[src/rtl/turn_counter_pkg.sv]
// Shared encodings for the turn counter: FSM states, operation codes and BCD digit limits.
package turn_counter_pkg;

    typedef enum logic [1:0] {
        StIdle   = 2'd0,
        StUpdate = 2'd1,
        StAck    = 2'd2
    } state_e;

    typedef enum logic {
        OpInc = 1'b0,
        OpDec = 1'b1
    } op_e;

    localparam logic [3:0] DigitZero = 4'd0;
    localparam logic [3:0] DigitNine = 4'd9;

endpackage

[src/rtl/turn_counter_bcd_digit_step.sv]
// Single BCD digit increment/decrement with carry (INC) or borrow (DEC) out.
module turn_counter_bcd_digit_step
    import turn_counter_pkg::*;
(
    input  logic       i_op,
    input  logic [3:0] i_digit,
    output logic [3:0] o_digit,
    output logic       o_carry
);

    always_comb begin
        o_digit = i_digit;
        o_carry = 1'b0;
        if (i_op == OpDec) begin
            if (i_digit == DigitZero) begin
                o_digit = DigitNine;
                o_carry = 1'b1;
            end else begin
                o_digit = i_digit - 4'd1;
            end
        end else begin
            if (i_digit == DigitNine) begin
                o_digit = DigitZero;
                o_carry = 1'b1;
            end else begin
                o_digit = i_digit + 4'd1;
            end
        end
    end

endmodule

[src/rtl/turn_counter.sv]
// Saturating turn counter with a level req/ack handshake; keeps a binary count and a
// BCD copy that is ripple-updated one digit per cycle after each change.
module turn_counter
    import turn_counter_pkg::*;
#(
    parameter int unsigned MAX_TURNS = 9999,
    parameter int unsigned TURN_W    = 14
) (
    input  logic              clk,
    input  logic              rst,
    input  logic              i_move_req,
    input  logic              i_undo_req,
    input  logic              i_clear,
    output logic              o_move_ack,
    output logic              o_busy,
    output logic [TURN_W-1:0] o_turns,
    output logic [15:0]       o_bcd,
    output logic              o_saturated
);

    localparam logic [TURN_W-1:0] MaxTurns = TURN_W'(MAX_TURNS);

    state_e            r_state;
    state_e            w_state_next;
    op_e               r_op;
    op_e               w_op_next;
    op_e               w_req_op;
    logic [1:0]        r_idx;
    logic [1:0]        w_idx_next;
    logic [TURN_W-1:0] r_turns;
    logic [TURN_W-1:0] w_turns_next;
    logic [15:0]       r_bcd;
    logic [15:0]       w_bcd_next;
    logic              r_move_ack;
    logic              w_move_ack_next;
    logic              r_busy;
    logic              r_saturated;
    logic              w_any_req;
    logic              w_at_limit;
    logic [3:0]        w_digit;
    logic [3:0]        w_new_digit;
    logic              w_carry;

    assign w_any_req  = i_move_req | i_undo_req;
    assign w_req_op   = i_move_req ? OpInc : OpDec;
    assign w_at_limit = (w_req_op == OpInc) ? (r_turns == MaxTurns) : (r_turns == '0);
    assign w_digit    = r_bcd[{r_idx, 2'b00} +: 4];

    turn_counter_bcd_digit_step u_digit_step (
        .i_op    (r_op),
        .i_digit (w_digit),
        .o_digit (w_new_digit),
        .o_carry (w_carry)
    );

    always_comb begin
        w_state_next = r_state;
        w_op_next    = r_op;
        w_idx_next   = r_idx;
        w_turns_next = r_turns;
        w_bcd_next   = r_bcd;

        case (r_state)
            StIdle: begin
                if (w_any_req) begin
                    w_op_next = w_req_op;
                    if (w_at_limit) begin
                        w_state_next = StAck;
                    end else begin
                        w_turns_next = (w_req_op == OpInc) ? r_turns + TURN_W'(1)
                                                           : r_turns - TURN_W'(1);
                        w_idx_next   = 2'd0;
                        w_state_next = StUpdate;
                    end
                end
            end
            StUpdate: begin
                w_bcd_next[{r_idx, 2'b00} +: 4] = w_new_digit;
                if (w_carry && (r_idx != 2'd3)) begin
                    w_idx_next = r_idx + 2'd1;
                end else begin
                    w_state_next = StAck;
                end
            end
            StAck: begin
                if (!w_any_req) begin
                    w_state_next = StIdle;
                end
            end
            default: begin
                w_state_next = StIdle;
            end
        endcase

        if (i_clear) begin
            w_state_next = StIdle;
            w_idx_next   = 2'd0;
            w_turns_next = '0;
            w_bcd_next   = '0;
        end
    end

    // Ack is raised on the edge after ACK is entered and drops together with the return to IDLE.
    assign w_move_ack_next = (r_state == StAck) && (w_state_next == StAck);

    always_ff @(posedge clk or posedge rst) begin
        if (rst) begin
            r_state     <= StIdle;
            r_op        <= OpInc;
            r_idx       <= 2'd0;
            r_turns     <= '0;
            r_bcd       <= '0;
            r_move_ack  <= 1'b0;
            r_busy      <= 1'b0;
            r_saturated <= 1'b0;
        end else begin
            r_state     <= w_state_next;
            r_op        <= w_op_next;
            r_idx       <= w_idx_next;
            r_turns     <= w_turns_next;
            r_bcd       <= w_bcd_next;
            r_move_ack  <= w_move_ack_next;
            r_busy      <= (w_state_next != StIdle);
            r_saturated <= (r_turns == MaxTurns);
        end
    end

    assign o_move_ack  = r_move_ack;
    assign o_busy      = r_busy;
    assign o_turns     = r_turns;
    assign o_bcd       = r_bcd;
    assign o_saturated = r_saturated;

endmodule
[config.mk]
export PLATFORM = asap7
export DESIGN_NAME = turn_counter
export DESIGN_NICKNAME = d
export VERILOG_FILES = /design/src/rtl/turn_counter_pkg.sv /design/src/rtl/turn_counter_bcd_digit_step.sv /design/src/rtl/turn_counter.sv
export SDC_FILE = /design/constraint.sdc
export NUM_CORES = 1
export LEC_CHECK = 0
export ABC_AREA = 1
export BUFFER_PORTS_ARGS = -buffer_cell BUFx2_ASAP7_75t_R
export CAP_MARGIN = 20
export CORE_AREA = 1.5 1.5 9.2 15.1
export CORNER = TC
export CTS_CLUSTER_SIZE = 14
export DETAILED_ROUTE_END_ITERATION = 8
export DIE_AREA = 0 0 10.7 16.6
export PLACE_DENSITY_LB_ADDON = 0.08
export REMOVE_ABC_BUFFERS = 1
export SYNTH_ARGS = -nofsm -noshare
export SYNTH_HDL_FRONTEND = slang
export SYNTH_SLANG_ARGS = --single-unit
[constraint.sdc]
# times in ps, capacitances in fF
create_clock -name clk -period 600 [get_ports clk]
set_input_delay 90 -clock clk [delete_from_list [all_inputs] [get_ports clk]]
set_output_delay 90 -clock clk [all_outputs]
set_load 1 [all_outputs]
# Word level (Yosys, flattened, before mapping)

Index checks and enable logic that the tools add are counted.
Widths: inputs -> output; s select.

Output and inout bits: 33
Bits of input ports: 5
Word-level logic and storage cells: 68
Register bits: 38

Multiplexer cells: 27
Shift-type cells: 3
Reductions and logical operators: 13
Eq/ne operators: 10
Add/subtract/negate cells: 6
Bitwise operators: 1

Operators with widths:

| kind                   | number |
|---|---|
| $mux 14                | 5 |
| $mux 16                | 2 |
| $mux 2                 | 9 |
| $bwmux 16              | 1 |
| $shift 4x6->16 const A | 1 |
| $shiftx 16x5->4        | 1 |
| $shiftx 4x6->16        | 1 |
| $add 14x1->14 const B  | 1 |
| $eq 14x14->1 const B   | 1 |
| $logic_not 14->1       | 1 |
| $sub 14x1->14 const B  | 1 |
| $mux 4                 | 3 |
| $ne 3x3->1 const B     | 3 |
| $reduce_bool 2->1      | 4 |
| $neg 4->6              | 1 |
| $pmux 2 s3             | 1 |
| $mux 1                 | 5 |
| $add 4x1->4 const B    | 1 |
| $eq 2x2->1 const B     | 2 |
| $eq 4x4->1 const B     | 1 |
| $logic_not 4->1        | 1 |
| $ne 2x2->1 const B     | 2 |
| $pmux 2 s2             | 1 |
| $reduce_and 4->1       | 1 |
| other kinds (9)        | 10 |

# Depth between registers and ports, before layout

Word-level depth: 10
Gate-level depth with buffers: 11
Depth with buffers taken out: 10

# Hierarchy

Synthesis repeated with hierarchy kept, for this count alone.

Cell total of the unflattened synthesis: 344
Area, all modules: 45.869 µm²

Modules (own cells, without submodules):

| module                      | cells an instance | area an instance (µm²) | sequential area each (µm²) | instances |
|---|---|---|---|---|
| turn_counter                | 315               | 42.442                 | 14.405                     | 1 |
| turn_counter_bcd_digit_step | 29                | 3.426                  | 0.000                      | 1 |

# Worst setup path before layout

Ideal clock, no wire load.

Path type: input-to-reg
From: input port i_move_req
To: register r_turns[12] (netlist: o_turns[12])
Cell stages on the path: 10
Arrival time: 298.3 ps
Data required time: 573.8 ps
Setup time: 26.2 ps
Path slack: 275.6 ps
Buffers on the path: 2
Path through: BUFx6f > INVx2 > BUFx3 > FAx1 > INVx1 > AO32x1 > NAND2x1 > OAI21x1 > XOR2x2 > OAI21x1

Longest elaborated chain between the ends: 5
Elaborated cells between the ends (all ways): 10
Those cells by class: eq/ne (1); mux (6); bitwise (1); reduce/logical (2)

RTL lines:

| element                | RTL line            | RTL |
|---|---|---|
| start: declaration     | turn_counter.sv:11  | `input logic i_move_req,` |
| $mux 14                | turn_counter.sv:70  | `w_turns_next = (w_req_op == OpInc) ? r_turns + TURN_W'(1)` |
| $mux 14                | turn_counter.sv:67  | `if (w_at_limit) begin` |
| $mux 14                | turn_counter.sv:65  | `if (w_any_req) begin` |
| $mux 14                | turn_counter.sv:63  | `case (r_state)` |
| $mux 14                | turn_counter.sv:95  | `if (i_clear) begin` |
| end signal: assignment | turn_counter.sv:120 | `r_turns <= w_turns_next;` |
| end: declaration       | turn_counter.sv:30  | `logic [TURN_W-1:0] r_turns;` |

Parallel ways exist; a longest one is shown, timed or not. The select of a mux whose other input is x is not followed.
A chain may end at the register's enable or synchronous reset.

# Worst setup path in the final report

From: register r_idx[0]
To: register r_bcd[9] (netlist: o_bcd[9])

Longest elaborated chain between the ends: 8
Elaborated cells between the ends (all ways): 14
Those cells by class: add/sub (3); eq/ne (1); shift (3); mux (6); reduce/logical (1)

RTL lines:

| element                                   | RTL line                                                             | RTL |
|---|---|---|
| start: declaration                        | turn_counter.sv:28                                                   | `logic [1:0] r_idx;` |
| start signal: assignment                  | turn_counter.sv:119                                                  | `r_idx <= w_idx_next;` |
| $shiftx 16x5->4                           | turn_counter.sv:47                                                   | `assign w_digit = r_bcd[{r_idx, 2'b00} +: 4];` |
| $add 4x1->4, or another cell as far along | turn_counter_bcd_digit_step.sv:26                                    | `o_digit = i_digit + 4'd1;` |
| $mux 4, on equally long branches          | turn_counter_bcd_digit_step.sv:22, turn_counter_bcd_digit_step.sv:15 |  |
| $mux 4                                    | turn_counter_bcd_digit_step.sv:14                                    | `if (i_op == OpDec) begin` |
| $shiftx 4x6->16                           | turn_counter.sv:78                                                   | `w_bcd_next[{r_idx, 2'b00} +: 4] = w_new_digit;` |
| $bwmux 16 (*)                             | turn_counter.sv:78                                                   |  |
| $mux 16 (*)                               | turn_counter.sv:63                                                   |  |
| $mux 16 (*)                               | turn_counter.sv:95                                                   |  |
| end signal: assignment                    | turn_counter.sv:121                                                  | `r_bcd <= w_bcd_next;` |
| end: declaration                          | turn_counter.sv:32                                                   | `logic [15:0] r_bcd;` |

Every way passes the cells marked *; elsewhere a longest branch is shown, timed or not. The select of a mux whose other input is x is not followed.

==> impl_metrics.tcl <==
set metrics [dict create \
    status "finished, final reports clean" \
    diodes 0 \
    pwr-share-seq_pct 24.4 \
    ys_top_cells_by_area "DFFASRHQNx1 (32%), NAND2x1 (7.7%), NOR2x1 (7.7%)" \
    cts_tree "built" \
    setup_tns_ps 0 \
    dieArea_um2 178 \
    slew_headroom_pct 32.6 \
    clock_sinks 38 \
    postCtsSetupRepairBufs 0 \
    gr-total-overflow 0 \
    m4_wirelength_um 41 \
    yosysMostFrequentCell "INVx1" \
    maxCapViolCount 0 \
    synthArstFlopShare_pct 100 \
    rsz0062_at_grt "no" \
    die-width_um 10.7 \
    routedWlPerCell_um 1.87 \
    yosys-top-cells-count "INVx1 (61), NAND2x1 (40), NOR2x1 (40)" \
    htree_levels 2 \
    syn-cell-area_um2 45.2 \
    gr-usage-all-layers_pct 7.06 \
    setup-violations-final 0 \
    synth_area_per_cell_um2 0.128 \
    end_kind "flip-flop" \
    first_pass_iters 3 \
    gp_congestion 0.582 \
    drt_iter0_drc 34 \
    crit_arrival_ps 435 \
    via_per_inst 5.85 \
    start_util_pct 44.5 \
    route.m3.wl_um 606 \
    internal_power_uw 234 \
    swShare_pct 50.9 \
    wl_um 983 \
    clk_pin_slew_ps 24 \
    tightestPinTransition_ps 216 \
    crit_path_start_kind "flip-flop" \
    ctsResizeCount 0 \
    crit_required_ps 634 \
    ioPinCount 38 \
    combPwrFrac_pct 66.4 \
    worstSetupPathType "reg2reg" \
    numCtsBuffers 5 \
    synthDistinctLibCells 36 \
    area_delta_synth_final_pct 15.0 \
    dp_hpwl_um 823 \
    place.port_buffers 37 \
    synth_comb_area_leader "simple AND/OR/NAND/NOR gates" \
    highest_layer "M5" \
    hold_class "reg2reg" \
    clk-insertion-delay-late_ps 56 \
    seq_area_frac_synth_pct 31.9 \
    synth_compound_area_share_pct 22.1 \
    hold_buffers 0 \
    drc 0 \
    powerDensity_nw_per_um2 9170 \
    netlist_instances 353 \
    power_switching_uw 243 \
    drive_gt1_share_pct 24.8 \
    grt_pass1_vias 3086 \
    fin_nets 432 \
    rows 49 \
    synth_xor_area_share_pct 8.94 \
    synth_simple_gate_area_share_pct 26.2 \
    post-route-min-period_ps 401 \
    cts_root_buffer "BUFx4" \
    period_share_pct 66.8 \
    p_clk_share_pct 9.2 \
    ir_drop_v 0.00175 \
    ant_nets 0 \
    slew_violations 0 \
    synth_top_area_share_pct 31.9 \
    clock.fmax_mhz 2500 \
    grt_pass1_wl_um 1570 \
    synth_flop_cell "DFFASRHQNx1" \
    fin_skew_ps 4.68 \
    grt_max_degree 39 \
    yosys_warnings 1 \
    synth-seq-cells 38 \
    wl_m2_um 308 \
    synth_largest_area_cell "DFFASRHQNx1" \
    synthAdderAreaFrac_pct 0.452 \
    hold_viol 0 \
    dieHeight_um 16.6 \
    clockBufferDepth 2 \
    vias 3070 \
    crit_fanout 14 \
    coreArea_um2 101 \
    hold_ws_ps 63.8 \
    leakage_nw 35.7 \
]
[kinds of logic (layout without fill, tap and decap cells)]
| logic type | after synthesis | count (layout) |
|---|---|---|
| simple gates | 123 | 123 |
| compound gates | 85 | 85 |
| flops | 38 | 38 |
| xor+xnor | 25 | 25 |
| fa+ha+maj | 1 | 1 |
| other cells | 1 | 38 |
| buf+inv | 80 | 117 |
[cells in the final DEF, fill, tap and decap left out, types with 3 or more instances in the layout]
master and n:
OAI22x1 13, OAI21x1 22, XNOR2x2 3, AND3x1 9, OA21x2 5, AO22x1 6
AO21x1 12, DFFASRHQNx1 38, NOR2x2 5, BUFx2 39, NAND2x2 4, AND2x2 10
NAND3x1 4, AOI21x1 20, INVx2 7, NOR2x1 40, NAND2x1 40, NOR3x1 3
BUFx4 5, AND4x1 3, XOR2x2 20, TIEHIx1 38, INVx1 61, AO32x1 5
[flip-flops by register name, summed over array words and instances (netlist names)]
register     cells
o_bcd           16
o_turns         14
r_idx            2
r_state          2
o_busy           1
o_move_ack       1
o_saturated      1
r_op             1
[area by class of cell]
class	instances	area, um^2
Multi-Input combinational cell	234	26.1
Sequential cell	38	14.4
Clock inverter	1	0.0729
Timing Repair Buffer	39	2.87
Clock buffer	7	0.656
Tie cell	38	1.66
Inverter	70	3.37
Fill cell	626	49.5
Tap cell	98	2.86
[power groups by stage]
| stage | combinational (mW) | sequential (mW) | clock [mW] |
|---|---|---|---|
| 2_1_floorplan | 0.267 | 0.114 | 0 |
| 3_3_place_gp | 0.318 | 0.119 | 0 |
| 3_5_place_dp | 0.319 | 0.118 | 0 |
| 4_1_cts | 0.320 | 0.117 | 0.0446 |
| 5_1_grt | 0.334 | 0.118 | 0.0467 |
| 6_report | 0.317 | 0.116 | 0.0437 |
[metal layers]
layer  track usage (%)  vias up
M1                   -     1222
M2                12.3     1712
M3                17.8      110
M4                1.43       26
M5                1.76        0
M6                   0        0
M7                   0        -
[stage by stage]
stage	cells	cell area (um^2)	setup slack [ps]	utilization, %	power (mW)
after floorplan	380	45.5	223	-	0.381
after global placement	517	51.2	180	50.5	0.437
after detailed placement	517	51.2	178	50.5	0.438
after CTS	525	52.0	198	51.2	0.481
after global routing	525	52.0	184	51.2	0.500
final	525	52.0	199	51.2	0.477
[final timing paths]
kind / from / to / slack [ps] / depth (start not counted)
max in group asynchronous: rst / o_turns[2]$_DFFE_PP0P_ / 497 / 3
hold reg to reg: o_bcd[9]$_DFFE_PP0P_ / o_bcd[9]$_DFFE_PP0P_ / 64 / 1
hold / removal: o_bcd[9]$_DFFE_PP0P_ / o_bcd[9]$_DFFE_PP0P_ / 64 / 1
min in group asynchronous: rst / o_saturated$_DFF_PP0_ / 69 / 3
setup / recovery: r_idx[0]$_DFFE_PP0P_ / o_bcd[9]$_DFFE_PP0P_ / 199 / 9
setup reg to reg: r_idx[0]$_DFFE_PP0P_ / o_bcd[9]$_DFFE_PP0P_ / 199 / 9
[critical path, cell delays in order (launching register included)]
cell	delay (ps)
DFFASRHQNx1	148
INVx11	32
NOR2x2	15
OAI21x1	17
NAND2x2	31
NOR2x2	28
AOI21x1	30
NOR2x1	16
AO21x2	36
OAI22x1	15
Note: power is estimated with default switching activity, not from simulation.
